Note: the PDK is modified. The flow below ran on ASAP7 with modified .lib files, in which the cells' delays, pin capacitances and power were randomly rescaled. The results are therefore not those of the original ASAP7. The other PDK files (.lef, .gds, wire RC) are unchanged.

**config.mk**
```make
export PLATFORM = asap7
export DESIGN_NAME = wm8960_cfg_sched
export DESIGN_NICKNAME = d
export VERILOG_FILES = /design/src/rtl/wm8960_cfg_pkg.sv /design/src/rtl/cfg_prio_pick.sv /design/src/rtl/wm8960_cfg_sched.sv
export SDC_FILE = /design/constraint.sdc
export NUM_CORES = 1
export LEC_CHECK = 0
export ABC_CLOCK_PERIOD_IN_PS = 659
export CAP_MARGIN = 40
export CELL_PAD_IN_SITES_DETAIL_PLACEMENT = 2
export CELL_PAD_IN_SITES_GLOBAL_PLACEMENT = 2
export CORE_ASPECT_RATIO = 1.1
export CORE_MARGIN = 1
export CORE_UTILIZATION = 37
export CORNER = WC
export DETAILED_ROUTE_END_ITERATION = 10
export DONT_BUFFER_PORTS = 1
export GPL_TIMING_DRIVEN = 0
export PLACE_DENSITY = 0.78
export SYNTH_ARGS = -nofsm -noshare
export SYNTH_HDL_FRONTEND = slang
export SYNTH_SLANG_ARGS = --single-unit
export WC_NLDM_LIB_FILES = /design/modified/asap7sc7p5t_AO_RVT_SS_nldm_211120.lib /design/modified/asap7sc7p5t_INVBUF_RVT_SS_nldm_220122.lib /design/modified/asap7sc7p5t_OA_RVT_SS_nldm_211120.lib /design/modified/asap7sc7p5t_SIMPLE_RVT_SS_nldm_211120.lib /design/modified/asap7sc7p5t_SEQ_RVT_SS_nldm_220123.lib
```
**constraint.sdc**
```tcl
# times in ps, capacitances in fF
create_clock -name Clk -period 659 [get_ports Clk]
set_input_delay 98.85 -clock Clk [delete_from_list [all_inputs] [get_ports Clk]]
set_output_delay 98.85 -clock Clk [all_outputs]
set_load 3 [all_outputs]
```
**src/rtl/wm8960_cfg_pkg.sv**
```systemverilog
// WM8960 config scheduler: shared states and default table slices.
// Build option: CFG_SCHED_RETRY_EN enables per-entry NACK retries.
package wm8960_cfg_pkg;

  typedef enum logic [2:0] {
    S_IDLE,
    S_FETCH,
    S_LATCH,
    S_ISSUE,
    S_WAIT,
    S_NEXT
  } state_e;

  localparam logic [7:0] WM8960_DEV_ID = 8'h34;

  localparam logic [31:0] DEF_SEQ_START =
    {8'd18, 8'd0, 8'd0, 8'd0};
  localparam logic [31:0] DEF_SEQ_LEN =
    {8'd2, 8'd18, 8'd18, 8'd18};

  localparam int DEF_MAX_RETRY = 3;

endpackage

```
**src/rtl/cfg_prio_pick.sv**
```systemverilog
// Lowest-index-first priority pick over the pending flags.
// Build option: none (CFG_SCHED_RETRY_EN lives in the top).
module cfg_prio_pick #(
  parameter int N  = 4,
  parameter int IW = 2
) (
  input  logic [N-1:0]  pend_i,
  output logic          any_o,
  output logic [IW-1:0] idx_o
);

  always_comb begin
    any_o = 1'b0;
    idx_o = '0;
    for (int i = N - 1; i >= 0; i--) begin
      if (pend_i[i]) begin
        any_o = 1'b1;
        idx_o = IW'(i);
      end
    end
  end

endmodule

```
**src/rtl/wm8960_cfg_sched.sv**
```systemverilog
// Fixed-priority scheduler feeding the WM8960 I2C write engine.
// Build option: CFG_SCHED_RETRY_EN (retry NACKed entries, then skip).
module wm8960_cfg_sched
  import wm8960_cfg_pkg::*;
#(
  parameter int                 N_REQ     = 4,
  parameter logic [8*N_REQ-1:0] SEQ_START = DEF_SEQ_START,
  parameter logic [8*N_REQ-1:0] SEQ_LEN   = DEF_SEQ_LEN,
  parameter logic [7:0]         DEV_ID    = WM8960_DEV_ID,
  parameter int                 MAX_RETRY = DEF_MAX_RETRY
) (
  input  logic             Clk,
  input  logic             Rst_n,
  input  logic [N_REQ-1:0] req,
  output logic             busy,
  output logic [1:0]       grant_id,
  output logic             seq_done,
  output logic             seq_err,
  output logic [7:0]       tbl_addr,
  input  logic [15:0]      tbl_q,
  output logic             wrreg_req,
  output logic [7:0]       reg_addr,
  output logic [7:0]       wrdata,
  output logic [7:0]       device_id,
  input  logic             RW_Done,
  input  logic             ack
);

`ifdef CFG_SCHED_RETRY_EN
  localparam int TRIES = (MAX_RETRY < 1) ? 1 : MAX_RETRY;
`else
  localparam int TRIES = 1;
`endif
  localparam int TW = $clog2(MAX_RETRY + 1);

  state_e           state_q;
  logic [N_REQ-1:0] pend_q;
  logic [7:0]       idx_q;
  logic [7:0]       n_q;
  logic [7:0]       len_q;
  logic [TW-1:0]    try_q;
  logic             busy_q;
  logic [1:0]       gid_q;
  logic             done_q;
  logic             err_q;
  logic             wr_q;
  logic [7:0]       raddr_q;
  logic [7:0]       wdata_q;

  logic             any;
  logic [1:0]       pick;
  logic [N_REQ-1:0] clr;
  logic [7:0]       pick_len;

  cfg_prio_pick #(
    .N  (N_REQ),
    .IW (2)
  ) u_pick (
    .pend_i (pend_q),
    .any_o  (any),
    .idx_o  (pick)
  );

  assign clr      = N_REQ'(1) << pick;
  assign pick_len = SEQ_LEN[8*pick +: 8];

  always_ff @(posedge Clk or negedge Rst_n) begin
    if (!Rst_n) begin
      state_q <= S_IDLE;
      pend_q  <= '0;
      idx_q   <= '0;
      n_q     <= '0;
      len_q   <= '0;
      try_q   <= '0;
      busy_q  <= 1'b0;
      gid_q   <= '0;
      done_q  <= 1'b0;
      err_q   <= 1'b0;
      wr_q    <= 1'b0;
      raddr_q <= '0;
      wdata_q <= '0;
    end else begin
      done_q <= 1'b0;
      err_q  <= 1'b0;
      wr_q   <= 1'b0;
      pend_q <= pend_q | req;
      unique case (state_q)
        S_IDLE: begin
          // busy_q still high here means a sequence just ended
          busy_q <= 1'b0;
          if (any && !busy_q) begin
            pend_q <= (pend_q & ~clr) | req;
            gid_q  <= pick;
            idx_q  <= SEQ_START[8*pick +: 8];
            len_q  <= pick_len;
            n_q    <= '0;
            try_q  <= '0;
            if (pick_len == 8'd0) begin
              done_q <= 1'b1;
            end else begin
              busy_q  <= 1'b1;
              state_q <= S_FETCH;
            end
          end
        end
        S_FETCH: state_q <= S_LATCH;
        S_LATCH: begin
          raddr_q <= tbl_q[15:8];
          wdata_q <= tbl_q[7:0];
          wr_q    <= 1'b1;
          state_q <= S_ISSUE;
        end
        S_ISSUE: state_q <= S_WAIT;
        S_WAIT: begin
          if (RW_Done) begin
            if (!ack) begin
              state_q <= S_NEXT;
            end else if (32'(try_q) + 1 < TRIES) begin
              try_q   <= try_q + TW'(1);
              state_q <= S_LATCH;
            end else begin
              err_q <= 1'b1;
`ifdef CFG_SCHED_RETRY_EN
              state_q <= S_NEXT;
`else
              state_q <= S_IDLE;
`endif
            end
          end
        end
        S_NEXT: begin
          try_q <= '0;
          if (n_q + 8'd1 == len_q) begin
            done_q  <= 1'b1;
            state_q <= S_IDLE;
          end else begin
            n_q     <= n_q + 8'd1;
            idx_q   <= idx_q + 8'd1;
            state_q <= S_FETCH;
          end
        end
        default: state_q <= S_IDLE;
      endcase
    end
  end

  assign busy      = busy_q;
  assign grant_id  = gid_q;
  assign seq_done  = done_q;
  assign seq_err   = err_q;
  assign tbl_addr  = idx_q;
  assign wrreg_req = wr_q;
  assign reg_addr  = raddr_q;
  assign wrdata    = wdata_q;
  assign device_id = DEV_ID;

endmodule

```
**asap7_excerpts/config.mk**
```make
# Excerpt of asap7/config.mk
# A value set with ?= is a default, which the design's own settings replace.
export DONT_USE_CELLS          = *x1p*_ASAP7* *xp*_ASAP7*
export DONT_USE_CELLS          += SDF* ICG*
export MIN_ROUTING_LAYER       ?= M2
export MIN_CLK_ROUTING_LAYER   ?= M4
export MAX_ROUTING_LAYER       ?= M7
```
**asap7_excerpts/tech.lef**
```lef
# Excerpt of asap7/lef/asap7_tech_1x_201209.lef
LAYER M2
  TYPE ROUTING ;
  DIRECTION HORIZONTAL ;
  WIDTH 0.018 ;
  PITCH 0.045 0.036 ;
END M2
LAYER M3
  TYPE ROUTING ;
  DIRECTION VERTICAL ;
  PITCH 0.036 ;
  WIDTH 0.018 ;
END M3
LAYER M4
  TYPE ROUTING ;
  DIRECTION HORIZONTAL ;
  PITCH 0.048 ;
  WIDTH 0.024 ;
END M4
LAYER M5
  TYPE ROUTING ;
  DIRECTION VERTICAL ;
  PITCH 0.048 ;
  WIDTH 0.024 ;
END M5
LAYER M6
  TYPE ROUTING ;
  DIRECTION HORIZONTAL ;
  PITCH 0.064 ;
  WIDTH 0.032 ;
END M6
LAYER M7
  TYPE ROUTING ;
  DIRECTION VERTICAL ;
  PITCH 0.064 ;
  WIDTH 0.032 ;
  TYPE ROUTING ;
  DIRECTION VERTICAL ;
END M7
# Excerpt of asap7/lef/asap7sc7p5t_28_R_1x_220121a.lef
SITE asap7sc7p5t
  CLASS CORE ;
  SIZE 0.054 BY 0.270 ;
END asap7sc7p5t
```
**asap7_excerpts/setRC.tcl**
```tcl
# Excerpt of asap7/setRC.tcl
# Resistance in kohm and capacitance in fF, per um of wire. Final timing uses extracted values instead.
set_layer_rc -layer M2 -resistance 4.62311E-02 -capacitance 1.84542E-01
set_layer_rc -layer M3 -resistance 3.63251E-02 -capacitance 1.53955E-01
set_layer_rc -layer M4 -resistance 2.03083E-02 -capacitance 1.89434E-01
set_layer_rc -layer M5 -resistance 1.93005E-02 -capacitance 1.71593E-01
set_layer_rc -layer M6 -resistance 1.18619E-02 -capacitance 1.76146E-01
set_layer_rc -layer M7 -resistance 1.25311E-02 -capacitance 1.47030E-01
set_wire_rc -signal -resistance 3.23151E-02 -capacitance 1.73323E-01
set_wire_rc -clock -resistance 5.13971E-02 -capacitance 1.44549E-01
```
**asap7_excerpts/modified/cells.lib**
```liberty
/* modified .lib (not the original values) */
/* An excerpt, not the whole library; the values are the modified ones that the flow read. Cells:
   for some kinds of gate, the type with the most instances after synthesis of run 1. It also covers
   part of the worst setup path after layout of run 1. Delay tables are given for some arcs of that
   path, cut to the rows and columns near its slews and loads. Where several tables fit an arc's
   edges, the slowest sets its delay; tables that set no delay on this path are left out. Further
   tables are examples, with their first few index points only. All files have the units and
   conditions of the first. Everything else is left out. */
/* /design/modified/asap7sc7p5t_AO_RVT_SS_nldm_211120.lib (modified) */
library (asap7sc7p5t_AO_RVT_SS_nldm_211120) {
  delay_model : table_lookup;
  capacitive_load_unit (1,ff);
  leakage_power_unit : "1pW";
  time_unit : "1ps";
  voltage_unit : "1V";
  input_threshold_pct_fall : 50;
  input_threshold_pct_rise : 50;
  nom_voltage : 0.63;
  output_threshold_pct_fall : 50;
  output_threshold_pct_rise : 50;
  slew_lower_threshold_pct_fall : 10;
  slew_lower_threshold_pct_rise : 10;
  slew_upper_threshold_pct_fall : 90;
  slew_upper_threshold_pct_rise : 90;
  lu_table_template (delay_template_7x7_x1) {
    variable_1 : input_net_transition;
    variable_2 : total_output_net_capacitance;
  }
  power_lut_template (power_template_7x7_x1) {
    variable_1 : input_transition_time;
    variable_2 : total_output_net_capacitance;
  }
  cell (AO21x1_ASAP7_75t_R) {
    area : 0.08748;
    leakage_power () {
      value : 2584.82;
    }
    pin (Y) {
      direction : output;
      function : "(A1 * A2) + (B)";
      internal_power () {
        related_pin : "B";
        when : "(!A1 * !A2)";
        rise_power (power_template_7x7_x1) {
          index_1 ("5, 10");
          index_2 ("0.72, 1.44");
          values ( \
            "0.078439, 0.0810122", \
            "0.0761669, 0.0788396" \
          );
        }
      }
    }
    pin (A1) {
      direction : input;
      capacitance : 0.509361;
    }
    pin (A2) {
      direction : input;
      capacitance : 0.522969;
    }
    pin (B) {
      direction : input;
      capacitance : 0.52385;
    }
  }
  cell (AOI221x1_ASAP7_75t_R) {
    area : 0.20412;
    pin (Y) {
      direction : output;
      function : "(!A1 * !B1 * !C) + (!A1 * !B2 * !C) + (!A2 * !B1 * !C) + (!A2 * !B2 * !C)";
      timing () {
        related_pin : "A1";
        timing_sense : negative_unate;
        timing_type : combinational;
        when : "(A2 * B1 * !B2 * !C)";
        cell_rise (delay_template_7x7_x1) {
          index_1 ("10, 20, 40, 80");
          index_2 ("2.88, 5.76");
          values ( \
            "51.9423, 84.9754", \
            "54.7866, 87.8541", \
            "59.4542, 92.7074", \
            "67.8685, 101.32" \
          );
        }
      }
    }
    pin (A1) {
      direction : input;
      capacitance : 0.812674;
    }
    pin (A2) {
      direction : input;
      capacitance : 0.767971;
    }
    pin (B1) {
      direction : input;
      capacitance : 0.813913;
    }
    pin (B2) {
      direction : input;
      capacitance : 0.774411;
    }
    pin (C) {
      direction : input;
      capacitance : 0.808455;
    }
  }
}
/* /design/modified/asap7sc7p5t_INVBUF_RVT_SS_nldm_220122.lib (modified) */
library (asap7sc7p5t_INVBUF_RVT_SS_nldm_211120) {
  lu_table_template (delay_template_7x7_x1) {
    variable_1 : input_net_transition;
    variable_2 : total_output_net_capacitance;
  }
  power_lut_template (power_template_7x7_x1) {
    variable_1 : input_transition_time;
    variable_2 : total_output_net_capacitance;
  }
  cell (BUFx2_ASAP7_75t_R) {
    area : 0.0729;
    leakage_power () {
      value : 2602.54;
    }
    pin (Y) {
      direction : output;
      function : "A";
    }
    pin (A) {
      direction : input;
      capacitance : 0.592605;
    }
  }
  cell (BUFx3_ASAP7_75t_R) {
    area : 0.08748;
    pin (Y) {
      direction : output;
      function : "A";
      timing () {
        related_pin : "A";
        timing_sense : positive_unate;
        timing_type : combinational;
        cell_fall (delay_template_7x7_x1) {
          index_1 ("40, 80, 160");
          index_2 ("1.44, 2.88, 5.76, 11.52");
          values ( \
            "49.2621, 53.7364, 61.2847, 74.5801", \
            "63.3531, 68.2564, 76.1352, 89.7277", \
            "81.8336, 87.1455, 95.7803, 109.733" \
          );
        }
      }
    }
    pin (A) {
      direction : input;
      capacitance : 0.687617;
    }
  }
  cell (BUFx6f_ASAP7_75t_R) {
    area : 0.1458;
    pin (Y) {
      direction : output;
      function : "A";
      timing () {
        related_pin : "A";
        timing_sense : positive_unate;
        timing_type : combinational;
        cell_rise (delay_template_7x7_x1) {
          index_1 ("40, 80");
          index_2 ("2.88, 5.76, 11.52");
          values ( \
            "43.4635, 48.4274, 57.4177", \
            "55.8111, 61.0337, 70.1516" \
          );
        }
      }
    }
    pin (A) {
      direction : input;
      capacitance : 1.30951;
    }
  }
  cell (INVx1_ASAP7_75t_R) {
    area : 0.04374;
    leakage_power () {
      value : 714.23;
    }
    pin (Y) {
      direction : output;
      function : "!A";
      timing () {
        related_pin : "A";
        timing_sense : negative_unate;
        timing_type : combinational;
        cell_rise (delay_template_7x7_x1) {
          index_1 ("5, 10");
          index_2 ("0.72, 1.44, 2.88");
          values ( \
            "13.8111, 20.3264, 33.1914", \
            "16.2706, 22.8309, 35.7106" \
          );
        }
      }
      internal_power () {
        related_pin : "A";
        rise_power (power_template_7x7_x1) {
          index_1 ("5, 10, 20");
          index_2 ("0.72, 1.44");
          values ( \
            "0.0824554, 0.0837283", \
            "0.0800983, 0.0819127", \
            "0.0773975, 0.0786519" \
          );
        }
      }
    }
    pin (A) {
      direction : input;
      capacitance : 0.810272;
    }
  }
}
/* /design/modified/asap7sc7p5t_OA_RVT_SS_nldm_211120.lib (modified) */
library (asap7sc7p5t_OA_RVT_SS_nldm_211120) {
  lu_table_template (delay_template_7x7_x1) {
    variable_1 : input_net_transition;
    variable_2 : total_output_net_capacitance;
  }
  cell (OA211x2_ASAP7_75t_R) {
    area : 0.11664;
    leakage_power () {
      value : 4556.78;
    }
    pin (Y) {
      direction : output;
      function : "(A1 * B * C) + (A2 * B * C)";
      timing () {
        related_pin : "A1";
        timing_sense : positive_unate;
        timing_type : combinational;
        cell_rise (delay_template_7x7_x1) {
          index_1 ("5, 10");
          index_2 ("1.44, 2.88");
          values ( \
            "57.5075, 67.4248", \
            "59.6165, 69.5094" \
          );
        }
      }
    }
    pin (A1) {
      direction : input;
      capacitance : 0.565647;
    }
    pin (A2) {
      direction : input;
      capacitance : 0.601754;
    }
    pin (B) {
      direction : input;
      capacitance : 0.456178;
    }
    pin (C) {
      direction : input;
      capacitance : 0.468945;
    }
  }
}
/* /design/modified/asap7sc7p5t_SIMPLE_RVT_SS_nldm_211120.lib (modified) */
library (asap7sc7p5t_SIMPLE_RVT_SS_nldm_211120) {
  lu_table_template (delay_template_7x7_x1) {
    variable_1 : input_net_transition;
    variable_2 : total_output_net_capacitance;
  }
  cell (AND2x2_ASAP7_75t_R) {
    area : 0.08748;
    leakage_power () {
      value : 4584.67;
    }
    pin (Y) {
      direction : output;
      function : "(A * B)";
      timing () {
        related_pin : "A";
        timing_sense : positive_unate;
        timing_type : combinational;
        cell_rise (delay_template_7x7_x1) {
          index_1 ("5, 10, 20");
          index_2 ("1.44, 2.88, 5.76");
          values ( \
            "27.765, 33.3322, 43.1376", \
            "29.1641, 34.7286, 44.5409", \
            "31.7345, 37.2816, 47.0909" \
          );
        }
      }
    }
    pin (A) {
      direction : input;
      capacitance : 0.563845;
    }
    pin (B) {
      direction : input;
      capacitance : 0.617889;
    }
  }
  cell (NAND2x1_ASAP7_75t_R) {
    area : 0.08748;
    leakage_power () {
      value : 1489.05;
    }
    pin (Y) {
      direction : output;
      function : "(!A) + (!B)";
      timing () {
        related_pin : "A";
        timing_sense : negative_unate;
        timing_type : combinational;
        cell_rise (delay_template_7x7_x1) {
          index_1 ("5, 10");
          index_2 ("0.72, 1.44, 2.88");
          values ( \
            "19.6251, 25.8479, 38.0314", \
            "21.7807, 28.057, 40.291" \
          );
        }
      }
    }
    pin (A) {
      direction : input;
      capacitance : 1.04514;
    }
    pin (B) {
      direction : input;
      capacitance : 1.04462;
    }
  }
  cell (NOR2x1_ASAP7_75t_R) {
    area : 0.08748;
    leakage_power () {
      value : 1325.48;
    }
    pin (Y) {
      direction : output;
      function : "(!A * !B)";
      timing () {
        related_pin : "A";
        timing_sense : negative_unate;
        timing_type : combinational;
        cell_rise (delay_template_7x7_x1) {
          index_1 ("5, 10");
          index_2 ("0.72, 1.44");
          values ( \
            "16.4547, 21.9419", \
            "18.3806, 23.9085" \
          );
        }
      }
    }
    pin (A) {
      direction : input;
      capacitance : 0.930803;
    }
    pin (B) {
      direction : input;
      capacitance : 0.946097;
    }
  }
  cell (OR3x1_ASAP7_75t_R) {
    area : 0.08748;
    leakage_power () {
      value : 1622.35;
    }
    pin (Y) {
      direction : output;
      function : "(A) + (B) + (C)";
    }
    pin (A) {
      direction : input;
      capacitance : 0.686474;
    }
    pin (B) {
      direction : input;
      capacitance : 0.638629;
    }
    pin (C) {
      direction : input;
      capacitance : 0.63928;
    }
  }
  cell (OR4x2_ASAP7_75t_R) {
    area : 0.11664;
    pin (Y) {
      direction : output;
      function : "(A) + (B) + (C) + (D)";
      timing () {
        related_pin : "B";
        timing_sense : positive_unate;
        timing_type : combinational;
        cell_fall (delay_template_7x7_x1) {
          index_1 ("20, 40, 80");
          index_2 ("2.88, 5.76");
          values ( \
            "71.9415, 82.5744", \
            "75.5966, 86.2064", \
            "83.5061, 94.0528" \
          );
        }
      }
    }
    pin (A) {
      direction : input;
      capacitance : 0.690506;
    }
    pin (B) {
      direction : input;
      capacitance : 0.63471;
    }
    pin (C) {
      direction : input;
      capacitance : 0.631745;
    }
    pin (D) {
      direction : input;
      capacitance : 0.654106;
    }
  }
  cell (TIEHIx1_ASAP7_75t_R) {
    area : 0.04374;
    leakage_power () {
      value : 1.62507;
    }
    pin (H) {
      direction : output;
      function : "1";
    }
  }
  cell (XNOR2x2_ASAP7_75t_R) {
    area : 0.16038;
    leakage_power () {
      value : 6133.53;
    }
    pin (Y) {
      direction : output;
      function : "(A * B) + (!A * !B)";
      timing () {
        related_pin : "A";
        timing_sense : positive_unate;
        timing_type : combinational;
        when : "B";
        cell_rise (delay_template_7x7_x1) {
          index_1 ("5, 10");
          index_2 ("1.44, 2.88");
          values ( \
            "38.0266, 45.0444", \
            "39.6047, 46.625" \
          );
        }
      }
    }
    pin (A) {
      direction : input;
      capacitance : 1.09165;
    }
    pin (B) {
      direction : input;
      capacitance : 1.03914;
    }
  }
}
/* /design/modified/asap7sc7p5t_SEQ_RVT_SS_nldm_220123.lib (modified) */
library (asap7sc7p5t_SEQ_RVT_SS_nldm_220123) {
  lu_table_template (delay_template_7x7) {
    variable_1 : input_net_transition;
    variable_2 : total_output_net_capacitance;
  }
  power_lut_template (passive_power_template_7x1) {
    variable_1 : input_transition_time;
  }
  cell (DFFASRHQNx1_ASAP7_75t_R) {
    area : 0.37908;
    leakage_power () {
      value : 5606.15;
    }
    pin (QN) {
      direction : output;
      function : "IQN";
      timing () {
        related_pin : "CLK";
        timing_sense : non_unate;
        timing_type : rising_edge;
        cell_fall (delay_template_7x7) {
          index_1 ("80, 160");
          index_2 ("0.72, 1.44");
          values ( \
            "174.384, 190.152", \
            "200.726, 216.47" \
          );
        }
      }
    }
    pin (CLK) {
      direction : input;
      capacitance : 0.551157;
      internal_power () {
        when : "(!D * !RESETN * !SETN * !QN)";
        rise_power (passive_power_template_7x1) {
          index_1 ("5, 10, 20");
          values ( \
            "0.201655, 0.200161, 0.197796" \
          );
        }
      }
    }
    pin (D) {
      direction : input;
      capacitance : 0.67032;
    }
    pin (RESETN) {
      direction : input;
      capacitance : 0.894112;
    }
    pin (SETN) {
      direction : input;
      capacitance : 1.30354;
    }
    ff (IQN,IQNN) {
      clear : "!SETN";
      clocked_on : "CLK";
      next_state : "!D";
      preset : "!RESETN";
    }
  }
}
```
(results with the modified .lib)
==> Yosys cells after proc, flatten, opt, wreduce, memory -nomap -nowiden <==
Cells that the tools add are included.
{ "word_totals": {"register_bits": 55, "input_bits": 24, "word_cells": 86} }
{ "op_classes": {"addsub": 4, "order_cmp": 1, "eq_ne": 12, "n_shift": 3, "mux": 39, "n_bitwise": 4, "reduce_logical": 10} }
{ "op_table": {"columns": ["cell", "n"], "rows": [
  ["32-bit by 6-bit variable part select with 8-bit output (first input constant)", 2],
  ["8-bit 2-to-1 mux", 4],
  ["8-bit case mux with 2 select lines", 2],
  ["2-bit 2-to-1 mux", 9],
  ["3-bit case mux with 6 select lines", 1],
  ["8-bit by 1-bit adder with 8-bit output (second input constant)", 2],
  ["1-bit 2-to-1 mux", 15],
  ["3-bit 2-to-1 mux", 4],
  ["2-bit inequality test (second input constant)", 6],
  ["8-bit == test", 1],
  ["8-bit logical NOT", 1],
  ["4-bit 2-to-1 mux", 2],
  ["4-bit bitwise OR", 2],
  ["3-bit by 2-bit == test with 1-bit output (second input constant)", 2],
  ["3-bit == test (second input constant)", 2],
  ["2-bit case mux with 3 select lines", 1],
  ["3-bit AND reduction", 2],
  ["5-bit AND reduction", 1],
  ["4-bit AND", 1],
  ["4-bit NOT", 1],
  ["1-bit by 2-bit left shift with 4-bit output (first input constant)", 1],
  ["2-bit by 1-bit adder with 3-bit output (second input constant)", 1],
  ["3-bit by 1-bit == test with 1-bit output (second input constant)", 1],
  ["3-bit logical NOT", 1],
  ["8 further kinds", 8]
]} }

==> Logic depth before layout (Yosys ltp) <==
Gate-level depths: netlist of run 1.
{ "logic_depth": {"word_depth": 10, "mapped_depth": 8, "ltp_nobuf": 5} }

==> Modules after synthesis <==
Synthesis of run 1 repeated with hierarchy kept, for this count alone.
{ "unflattened": {"cells_unflattened": 262, "area_unflattened_um2": 35.881} }
{ "modules_own_cells": {"columns": ["mod", "instances", "cells_each", "area_each_um2"], "rows": [
  ["wm8960_cfg_sched", 1, 256, 35.327],
  ["cfg_prio_pick", 1, 6, 0.554]
]} }

==> Worst setup path after synthesis of run 1 <==
No wires, ideal clock.
{ "synth_timing": {"path_type": "flip-flop to flip-flop", "start": "register n_q[1]", "end": "register n_q[6]", "setup_time_ps": 20.1, "arrival_time_ps": 662.6, "slack_ps": -23.8, "path_stages_with_launch": 8, "synth_period_minus_slack_ps": 682.8, "path_cell_list": "DFFASRHQNx1 > OR4x2 > OA211x2 > OR3x2 > AO21x2 > BUFx6f > AO32x1 > BUFx3"} }
{ "synth_via": {"elab_chain_cells": 4, "elab_cells_between_ends": 6} }
{ "synth_rtl": {"columns": ["element", "line", "source"], "rows": [
  ["start, declared", "wm8960_cfg_sched.sv:39", "logic [7:0] n_q;"],
  ["start signal, assigned", "wm8960_cfg_sched.sv:137", "n_q <= n_q + 8'd1;"],
  ["8-bit by 1-bit adder with 8-bit output *", "wm8960_cfg_sched.sv:133, wm8960_cfg_sched.sv:137", null],
  ["8-bit == test", "wm8960_cfg_sched.sv:133", "if (n_q + 8'd1 == len_q) begin"],
  ["2-bit inequality test (no line)", null, null],
  ["3-bit AND reduction (no line)", null, null]
]} }
Mark *: on every way between the ends. The rest lies on a longest branch, timed or not. The select of a mux whose other input is x is not followed.
A chain may end at the register's enable or synchronous reset.

==> Worst setup path in the final report of run 1 <==
{ "layout_timing": {"start": "register n_q[1]", "end": "register n_q[4]"} }
Same word-level chain as after synthesis.

==> Cells and area after synthesis of run 1, for the excerpt's cell types <==
{ "synth_cells_by_type": {"columns": ["cell_type", "n", "total_area_um2"], "rows": [
  ["INVx1", 50, 2.187],
  ["DFFASRHQNx1", 47, 17.817],
  ["AO21x1", 27, 2.362],
  ["NOR2x1", 22, 1.925],
  ["AND2x2", 18, 1.575],
  ["BUFx2", 16, 1.166],
  ["NAND2x1", 9, 0.787],
  ["OA211x2", 7, 0.816],
  ["OR3x1", 7, 0.612],
  ["XNOR2x2", 3, 0.481],
  ["BUFx3", 3, 0.262],
  ["BUFx6f", 2, 0.292],
  ["AOI221x1", 1, 0.204],
  ["OR4x2", 1, 0.117],
  ["TIEHIx1", 1, 0.044],
  ["other types (23)", 65, 7.363],
  ["all cells", 279, 38.010]
]} }

==> Worst setup path after layout of run 1, arc by arc <==
Loads are pin plus wire capacitance. Wire resistance can move a delay away from a plain table lookup.
{ "layout_path_start": {"path_type": "flip-flop to flip-flop", "launch_clk_at_ps": 128.1} }
{ "layout_path_arcs": {"columns": ["cell_type", "arc", "edges", "input_wire_delay_ps", "input_transition_ps", "output_load_fF", "arc_delay_ps"], "rows": [
  ["DFFASRHQNx1", "CLK -> QN", "rise -> fall", 0.0, 104.6, 0.74, 182.9],
  ["BUFx3", "A -> Y", "fall -> fall", 0.1, 58.1, 3.24, 61.1],
  ["OR4x2", "B -> Y", "fall -> fall", 0.6, 26.8, 4.07, 77.4],
  ["OR3x1", "B -> Y", "fall -> fall", 0.3, 41.2, 1.61, 52.8],
  ["AOI221x1", "A1 -> Y", "fall -> rise", 0.1, 28.1, 4.33, 73.2],
  ["AO21x2", "A2 -> Y", "rise -> rise", 0.3, 133.1, 3.93, 82.9],
  ["BUFx6f", "A -> Y", "rise -> rise", 0.3, 47.8, 3.89, 47.4],
  ["AO221x2", "A2 -> Y", "rise -> rise", 0.6, 22.5, 0.72, 55.3]
]} }
{ "layout_path_end": {"arrival_time_ps": 763.6, "t_required_ps": 748.9, "slack_ps": -14.7} }

(results with the modified .lib)
==> results.toml, run 1 <==
[yosys]
synth-seq-cells = 47
yosysWarnings = 1
synth_cells = 279
yosysSeqAreaShare_pct = 46.87
yosysUniqueCellTypes = 38
syn-cell-area_um2 = 38.01
avgSynthCellArea_um2 = 0.1362

[finish]
fillers = 718
diodes = 0
layout-drive-gt1-share_pct = 39.15
final_util_pct = 49.37
final_cell_mix = "99 x BUFx2, 50 x INVx1, 50 x TIEHIx1, 47 x DFFASRHQNx1, 27 x AO21x1"
area_growth_pct = 31.45
final_common_cell = "BUFx2"
nets = 448
fin_area_um2 = 49.97

[grt]
grt_pass1_wl_um = 1640
grt_remaining_overflow = 0
grt_pass1_vias = 3156
grtUsageTotal_pct = 8.834
grt_max_degree = 48

[route]
route.layer.m2.wl_um = 376
vias_per_cell = 6.112
ant_nets = 0
dr_wl_m4_um = 68
wl_m3_um = 612
drtIter0Drc = 94
routedWlPerCell_um = 2.171
vias = 3068
drt-pass1-iter-count = 4
routed_wl_um = 1090
drc = 0

[clock_tree]
cts_made_buffers = 5
clockRootBuffer = "BUFx2"
clock_sinks = 47
cts_tree = "done"
clock_path_buffers = 2
clk_pin_slew_ps = 105
clock_latency_ps = 132
cts.htree.levels = 2

[power_and_ir_drop]
p_leak_nw = 765.0
powerDensity_nw_per_um2 = 6781
peakVddDrop_v = 0.002352

[worst_setup_path]
reg2reg_depth = 7
required_ps = 749
worst-setup-path-type = "register to register"
cp_slowest_cell = "DFFASRHQNx1"
r2r_start = "n_q[1]"
path_cells = "BUFx3 -> OR4x2 -> OR3x1 -> AOI221x1 -> AO21x2 -> BUFx6f -> AO221x2"
worstPathMaxFanout = 5
crit_end = "n_q[4]"
cp-end-kind = "register"
rr_endpoint = "n_q[4]"
cp-start-kind = "register"
cp-startpoint = "n_q[1]"
reg2reg_slack_ps = -15
worstPathArrival_ps = 764
critPathMaxStageDelay_ps = 183

[floorplanning]
ioPinCount = 62
fp.coreArea_um2 = 101.2
std_cell_rows = 39
die_h_um = 12.63
fp.dieW_um = 11.66
die_area_um2 = 147.3
start_util_pct = 37.55

[sta]
slew_violations = 0
min_period_over_period_pct = 102.2
finalClockSkew_ps = 18.77
finalSetupViolCount = 10
setup_ws_ps = -14.68
fmax_ghz = 1.484
rsz0062_at_grt = "true"
final-hold-violation-count = 0
worst_pin_slew_ps = 171.6
min_period_ps = 673.7
relSlewSlack_pct = 46.36

[outcome]
violations = "setup timing"
status = "complete, but fails checks"

[hold_path]
hold_start = "tbl_q[8]"
hold_path_class = "primary input to register"
min_path_cells = 3

[placed_design]
port_buffers = 0
dpl.hpwl_um = 617.2
gp_congestion = 0.5145
placed_area_um2 = 42.60

[flow_run]
cap_violations = 0
[layout make-up]
| cell class | instances | area [um2] | share of cell area [%] |
|---|---|---|---|
| buffer | 18 | 1.487 | 2.976 |
| clock buffer | 5 | 0.3645 | 0.7295 |
| clock inverter | 2 | 0.1458 | 0.2918 |
| inverter | 50 | 2.187 | 4.377 |
| multi-input combinational | 157 | 16.29 | 32.59 |
| sequential | 47 | 17.82 | 35.66 |
| tap | 78 | 2.274 | 4.552 |
| tie | 55 | 2.406 | 4.815 |
| timing repair buffer | 90 | 6.998 | 14.01 |
[Yosys cell counts]
library cell,number,share of area [%]
OR5x1,1,0.31
AO32x1,7,2.1
AO221x1,1,0.38
BUFx4f,1,0.31
NOR3x1,2,0.84
AO33x2,1,0.38
INVx1,50,5.8
DFFASRHQNx1,47,47
AND4x2,1,0.31
TIEHIx1,1,0.12
AO22x1,1,0.35
BUFx2,16,3.1
AOI221x1,1,0.54
AOI21x1,2,0.61
BUFx6f,2,0.77
BUFx3,3,0.69
OA21x2,6,1.6
AO221x2,6,2.5
NOR2x1,22,5.1
NAND2x1,9,2.1
OR3x2,1,0.27
AND4x1,4,1.1
AOI211x1,1,0.46
BUFx5,1,0.31
AND5x1,2,0.61
OAI21x1,5,1.5
OR4x1,4,1.1
XOR2x2,1,0.42
AND3x1,13,3.0
XNOR2x2,3,1.3
OR3x1,7,1.6
TIELOx1,1,0.12
AO21x2,1,0.27
AND2x2,18,4.1
AO21x1,27,6.2
OR4x2,1,0.31
OA211x2,7,2.1
OR2x2,2,0.46
[logic make-up (layout without fill, tap and decap cells)]
logic type | Yosys count | count (layout) | synth area share [%]
AO/OA/AOI/OAI | 66 | 66 | 19.18
buffers and inverters | 73 | 165 | 10.89
other | 2 | 55 | 0.2301
flip-flops | 47 | 47 | 46.87
XOR/XNOR | 4 | 4 | 1.688
AND/OR/NAND/NOR | 87 | 87 | 21.14
[flip-flops by register name, indices dropped and copies added, names as in the netlist]
name / cells
len_q: 2
pend_q: 4
wrdata: 8
seq_done: 1
state_q: 3
grant_id: 2
reg_addr: 8
tbl_addr: 8
busy: 1
n_q: 8
wrreg_req: 1
seq_err: 1
[worst min-delay path by stage]
stage | endpoint
after floorplan | busy
after global placement | len_q[1]
after detailed placement | n_q[3]
after CTS | reg_addr[4]
after global routing | reg_addr[0]
final | reg_addr[0]
[through the flow]
| stage | total power [W] | std cells | setup TNS, ps | hold WS [ps] | setup slack (ps) |
|---|---|---|---|---|---|
| after global routing | 0.0003515 | 502 | -235.3 | 3.678 | -27.31 |
| after global placement | 0.0002554 | 410 | -376.4 | 53.40 | -53.93 |
| after detailed placement | 0.0002574 | 410 | -416.9 | 53.20 | -61.49 |
| after CTS | 0.0003323 | 490 | -212.0 | 0.1480 | -23.55 |
| after floorplan | 0.0002382 | 332 | -34.19 | 51.39 | -18.44 |
| final | 0.0003388 | 502 | -76.63 | 9.018 | -14.68 |
[power breakdown]
group / internal, W / total [W] / leakage [nW] / switching, W
logic: 0.0000926 / 0.000197 / 611 / 0.000104
registers: 0.0000828 / 0.000106 / 146 / 0.0000227
clock network: 0.00000909 / 0.0000357 / 8.65 / 0.0000266
[worst max-delay path, delay by kind of cell (launching register included)]
kind	cells	cell delay, ps
DFF	1	183
buffers and inverters	2	108
and+or+nand+nor	2	130
AOI/OAI and AO/OA	3	211
[per-layer routing]
layer  track usage (%)  vias up  part of all wire, %
M1                   -     1153                    -
M2               16.97     1726                   34
M3               20.53      142                   56
M4               2.649       47                  6.2
M5               2.383        0                  3.0
M6                   0        0                    0
M7                   0        -                    0
[what timing repair did]
action / in CTS / in global routing
endpoints found under the hold margin: 70 / 6
hold buffers: 61 / 6
pin swaps: 19 / 6
endpoints found under the setup margin: 13 / 28
cloned: 1 / 0
setup buffers: 15 / 7
Power figures use the tool's default switching activity.
==> run 2, diff against run 1 <==
--- a/config.mk
+++ b/config.mk
@@ -5,18 +5,19 @@
 export SDC_FILE = /design/constraint.sdc
 export NUM_CORES = 1
 export LEC_CHECK = 0
-export ABC_CLOCK_PERIOD_IN_PS = 659
+export ABC_CLOCK_PERIOD_IN_PS = 737
 export CAP_MARGIN = 40
 export CELL_PAD_IN_SITES_DETAIL_PLACEMENT = 2
 export CELL_PAD_IN_SITES_GLOBAL_PLACEMENT = 2
 export CORE_ASPECT_RATIO = 1.1
 export CORE_MARGIN = 1
-export CORE_UTILIZATION = 37
+export CORE_UTILIZATION = 40
 export CORNER = WC
+export CTS_BUF_LIST = BUFx16f_ASAP7_75t_R
 export DETAILED_ROUTE_END_ITERATION = 10
 export DONT_BUFFER_PORTS = 1
 export GPL_TIMING_DRIVEN = 0
-export PLACE_DENSITY = 0.78
+export PLACE_DENSITY = 0.8
 export SYNTH_ARGS = -nofsm -noshare
 export SYNTH_HDL_FRONTEND = slang
 export SYNTH_SLANG_ARGS = --single-unit
==> constraint.sdc (replaced) <==
# times in ps, capacitances in fF
create_clock -name Clk -period 737 [get_ports Clk]
set_input_delay 110.55 -clock Clk [delete_from_list [all_inputs] [get_ports Clk]]
set_output_delay 110.55 -clock Clk [all_outputs]
set_load 3 [all_outputs]
(results with the modified .lib)
==> run 2 against run 1 <==
Compared with the run above:
- the flow now finishes without violations
- hold slack gained 0.22 ps
- sequential share of layout area grew 4.0 points
- clock skew down 14 ps
- clock-buffer cell count did not move
- wire length down 21%
- critical path depth is the same
- combinational power down 28%
- non-clock buffer count fell by 77
- global-route usage shrank 1.1 points
- critical path type unchanged
==> results.toml, run 2 (synthesis results as in run 1) <==
[grt]
grtUsageTotal_pct = 7.762
grt_remaining_overflow = 0
grt_max_degree = 48
grt_pass1_wl_um = 1329
grt_pass1_vias = 2643

[placed_design]
gp_congestion = 0.5350
dpl.hpwl_um = 625.9
placed_area_um2 = 42.49
port_buffers = 0

[sta]
finalSetupViolCount = 0
final-hold-violation-count = 0
min_period_ps = 714.1
worst_pin_slew_ps = 181.0
min_period_over_period_pct = 96.89
rsz0062_at_grt = "false"
finalClockSkew_ps = 4.983
slew_violations = 0
fmax_ghz = 1.400
tns_ps = 0
relSlewSlack_pct = 43.45

[clock_tree]
cts.htree.levels = 2
clock_sinks = 47
clock_path_buffers = 2
clk_pin_slew_ps = 24
clockRootBuffer = "BUFx16f"
cts_made_buffers = 5
cts_tree = "done"
clock_latency_ps = 81

[finish]
final_cell_mix = "50 x INVx1, 50 x TIEHIx1, 47 x DFFASRHQNx1, 27 x AO21x1, 22 x NOR2x1"
area_growth_pct = 18.26
seqCellArea_um2 = 17.82
nets = 371
diodes = 0
multi_input_area_um2 = 15.97
fin_area_um2 = 44.95
fillers = 633
layout-drive-gt1-share_pct = 24.78

[route]
routed_wl_um = 860
vias_per_cell = 6.492
wl_m3_um = 421
ant_nets = 0
drc = 0
drtIter0Drc = 74
vias = 2733
routedWlPerCell_um = 2.043
route.layer.m2.wl_um = 312
drt-pass1-iter-count = 3
dr_wl_m4_um = 74

[worst_setup_path]
cp_slowest_cell = "DFFASRHQNx1"
cpLargestDelayFamily = "compound AO/OA/AOI/OAI gates"
critPathMaxStageDelay_ps = 207
worstPathArrival_ps = 788
crit_buf_inv = 2
cp-end-kind = "register"
worst-setup-path-type = "register to register"
path_depth = 7
reg2reg_depth = 7
required_ps = 811
worstPathMaxFanout = 10
cp-start-kind = "register"
path_cells = "OR4x2 -> OA211x2 -> OR3x2 -> AO21x2 -> BUFx6f -> AO32x1 -> BUFx3"

[floorplanning]
std_cell_rows = 37
fp.dieW_um = 11.29
fp.coreArea_um2 = 92.25
die_h_um = 12.22
ioPinCount = 62
start_util_pct = 41.20
die_area_um2 = 138.0

[power_and_ir_drop]
p_leak_nw = 685.0
peakVddDrop_v = 0.002113
powerDensity_nw_per_um2 = 6927

[hold_path]
min_path_cells = 1
hold_path_class = "primary input to register"

[outcome]
status = "finished clean"

[flow_run]
cap_violations = 0
[run 2: cell types whose count changed in the layout (fill, tap and decap cells not counted), sizes merged]
cell  before  now
BUF      113   36
[run 2: layout make-up]
class	count	area share, %
sequential	47	39.64
multi-input combinational	157	35.52
tie	55	5.352
inverter	50	4.865
tap	74	4.801
buffer	23	4.346
clock buffer	5	3.568
timing repair buffer	8	1.589
clock inverter	2	0.3244
[run 2: through the flow]
stage / util (%) / power [W] / setup WS (ps) / cells / hold WS [ps]
floorplan: - / 0.0002131 / 54.24 / 332 / 63.09
global placement: 46.06 / 0.0002283 / 15.57 / 406 / 64.41
detailed placement: 46.06 / 0.0002307 / 15.33 / 406 / 64.23
CTS: 48.14 / 0.0003090 / 7.203 / 414 / 9.304
global route: 48.73 / 0.0003245 / 1.705 / 421 / 5.537
finish: 48.73 / 0.0003114 / 22.94 / 421 / 9.239
[run 2: final timing paths]
check | start | endpoint | slack [ps]
max in group asynchronous | Rst_n | wrdata[4] | 643
min in group asynchronous | Rst_n | n_q[2] | 17
worst min register to register | pend_q[1] | grant_id[0] | 153
worst max register to register | n_q[2] | n_q[6] | 23
worst max-delay path | n_q[2] | n_q[6] | 23
worst min-delay path | ack | seq_err | 9
[run 2: per-layer routing]
metal  track usage (%)  part of all wire [%]  up-vias
M1                   -                     -     1001
M3               15.81                    49      131
M4               2.856                   8.6       46
M5               3.285                   5.9        2
M7                   0                     0        -
M6                   0                     0        0
M2               16.12                    36     1553
[run 2: worst register-to-register path, stage by stage (launching register included)]
cell         delay (ps)
DFFASRHQNx1         207
OR4x2               104
OA211x2             109
OR3x2                68
AO21x2               64
BUFx6f               52
AO32x1               63
BUFx3                40
[run 2: power by group]
part / switching [W] / internal, W / leakage (nW) / total, W
Combinational: 0.0000803 / 0.0000604 / 488 / 0.000141
Clock: 0.0000273 / 0.0000489 / 50.9 / 0.0000762
Sequential: 0.0000195 / 0.0000743 / 146 / 0.0000940
[run 2: what timing repair did]
| item | CTS | global route |
|---|---|---|
| hold buffers | 1 | 0 |
| endpoints found under the hold margin | 47 | 0 |
| endpoints found under the setup margin | 0 | 3 |
| setup buffers | 0 | 7 |
==> run 3, diff against run 2 <==
--- a/config.mk
+++ b/config.mk
@@ -11,13 +11,13 @@
 export CELL_PAD_IN_SITES_GLOBAL_PLACEMENT = 2
 export CORE_ASPECT_RATIO = 1.1
 export CORE_MARGIN = 1
-export CORE_UTILIZATION = 40
+export CORE_UTILIZATION = 41
 export CORNER = WC
 export CTS_BUF_LIST = BUFx16f_ASAP7_75t_R
 export DETAILED_ROUTE_END_ITERATION = 10
 export DONT_BUFFER_PORTS = 1
 export GPL_TIMING_DRIVEN = 0
-export PLACE_DENSITY = 0.8
+export PLACE_DENSITY = 0.81
 export SYNTH_ARGS = -nofsm -noshare
 export SYNTH_HDL_FRONTEND = slang
 export SYNTH_SLANG_ARGS = --single-unit
(results with the modified .lib)
==> run 3 against run 2 <==
Compared with the run above:
- core utilization is 0.58 points higher
- register-to-register slack lost 4 ps
- first-iteration DRC count increased by 9.5%
- wire length decreased by 0.93%
- clock power is 13% higher
- critical path depth up 1
- sequential share of layout area is the same
- via count is 1.3% lower
- non-clock buffer count shrank 4
==> results.toml, run 3 (synthesis results as in run 1) <==
[route]
drc = 0
routedWlPerCell_um = 2.038
drt-pass1-iter-count = 4
vias = 2697
vias_per_cell = 6.452
ant_nets = 0
routed_wl_um = 852
drtIter0Drc = 81

[worst_setup_path]
reg2reg_slack_ps = 19
worst-setup-path-type = "register to register"
cp-start-kind = "register"
cp-startpoint = "n_q[0]"
crit_end = "n_q[6]"
worstPathMaxFanout = 10
r2r_start = "n_q[0]"
worstPathArrival_ps = 788
rr_endpoint = "n_q[6]"
reg2reg_depth = 8
cp-end-kind = "register"
required_ps = 807

[grt]
grtUsageTotal_pct = 7.901
grt_remaining_overflow = 0
grt_pass1_wl_um = 1369
grt_pass1_vias = 2656
grt_max_degree = 48

[clock_tree]
clock_latency_ps = 81
cts.htree.levels = 2
clk_pin_slew_ps = 25
clock_path_buffers = 2
clockRootBuffer = "BUFx16f"
cts_made_buffers = 5
clock_sinks = 47
cts_tree = "done"

[floorplanning]
die_h_um = 12.10
start_util_pct = 41.69
fp.coreArea_um2 = 91.17
ioPinCount = 62
die_area_um2 = 135.3
std_cell_rows = 37
fp.dieW_um = 11.18

[sta]
finalSetupViolCount = 0
min_period_over_period_pct = 97.38
tns_ps = 0
relSlewSlack_pct = 44.18
finalClockSkew_ps = 5.391
fmax_ghz = 1.393
worst_pin_slew_ps = 178.6
min_period_ps = 717.7
setup_ws_ps = 19.30
rsz0062_at_grt = "false"
slew_violations = 0
final-hold-violation-count = 0

[hold_path]
hold_start = "ack"
hold_path_class = "primary input to register"

[finish]
final_util_pct = 49.30
diodes = 0
final_cell_mix = "51 x INVx1, 50 x TIEHIx1, 47 x DFFASRHQNx1, 27 x AO21x1, 22 x NOR2x1"
final_common_cell = "INVx1"
layout-drive-gt1-share_pct = 23.84
seqCellArea_um2 = 17.82
area_growth_pct = 18.26
fillers = 619
nets = 367
finalNonFillerCells = 418
multi_input_area_um2 = 15.97

[flow_run]
cap_violations = 0

[placed_design]
gp_congestion = 0.5126
dpl.cell_count = 406
dpl.hpwl_um = 616.3
port_buffers = 0
place_ws_ps = 12.33

[power_and_ir_drop]
p_leak_nw = 687.2
peakVddDrop_v = 0.002355
powerDensity_nw_per_um2 = 7102

[outcome]
status = "finished clean"
==> run 3: cell count changes in the layout (fill, tap and decap cells not counted) <==
cell     before  now
BUFx2        21   18
INVx1        50   51
BUFx16f       5    6
INVx2         1    0
BUFx3         5    4
==> run 3: critical path, cell delays in order, from the launching register on <==
cell         delay, ps
DFFASRHQNx1        162
BUFx6f              66
OR4x2               87
OA211x2            107
OR3x2               68
AO21x2              63
BUFx6f              50
AO32x1              62
BUFx3               39
==> run 3: final cells by class <==
class                           instances  share of cell area, %
Timing Repair Buffer                    4                 0.9082
Clock buffer                            6                  4.282
Inverter                               50                  4.865
Multi-Input combinational cell        157                  35.52
Buffer                                 23                  4.346
Sequential cell                        47                  39.64
Tie cell                               55                  5.352
Tap cell                               74                  4.801
Clock inverter                          2                 0.2919
==> run 3: power by group <==
| group | total, W | internal (W) | switching (W) | leakage (nW) |
|---|---|---|---|---|
| logic | 0.000139 | 0.0000584 | 0.0000799 | 481 |
| clock network | 0.0000864 | 0.0000583 | 0.0000281 | 60.3 |
| registers | 0.0000941 | 0.0000743 | 0.0000196 | 146 |
| total | 0.000319 | 0.000191 | 0.000128 | 687 |
==> run 3: repair_timing <==
action                                  CTS  global route
hold buffers                              1             0
endpoints found under the hold margin    47             0
setup buffers                             0             3
endpoints found under the setup margin    0             3
==> run 3: metal layers <==
metal	vias to the layer above	routed length (um)	track usage, %
M1	994	-	-
M2	1522	317	16.58
M3	141	424	16.55
M4	40	67	2.526
M5	0	42	2.911
M6	0	0	0
M7	-	0	0
==> run 3: metrics by stage <==
stage / power, W / cell area, um2 / hold WS [ps]
after floorplan: 0.0002131 / 40.33 / 63.09
after global placement: 0.0002279 / 42.49 / 64.25
after detailed placement: 0.0002303 / 42.49 / 64.23
after CTS: 0.0003190 / 44.72 / 8.395
after global routing: 0.0003318 / 44.95 / 7.260
final: 0.0003192 / 44.95 / 9.873
==> run 3: worst min-delay path by stage <==
stage,end,slack [ps],cells past startpoint
global route,seq_err,7,1
global placement,reg_addr[1],64,0
finish,seq_err,10,1
detailed placement,wrdata[3],64,0
CTS,seq_err,8,1
floorplan,busy,63,0
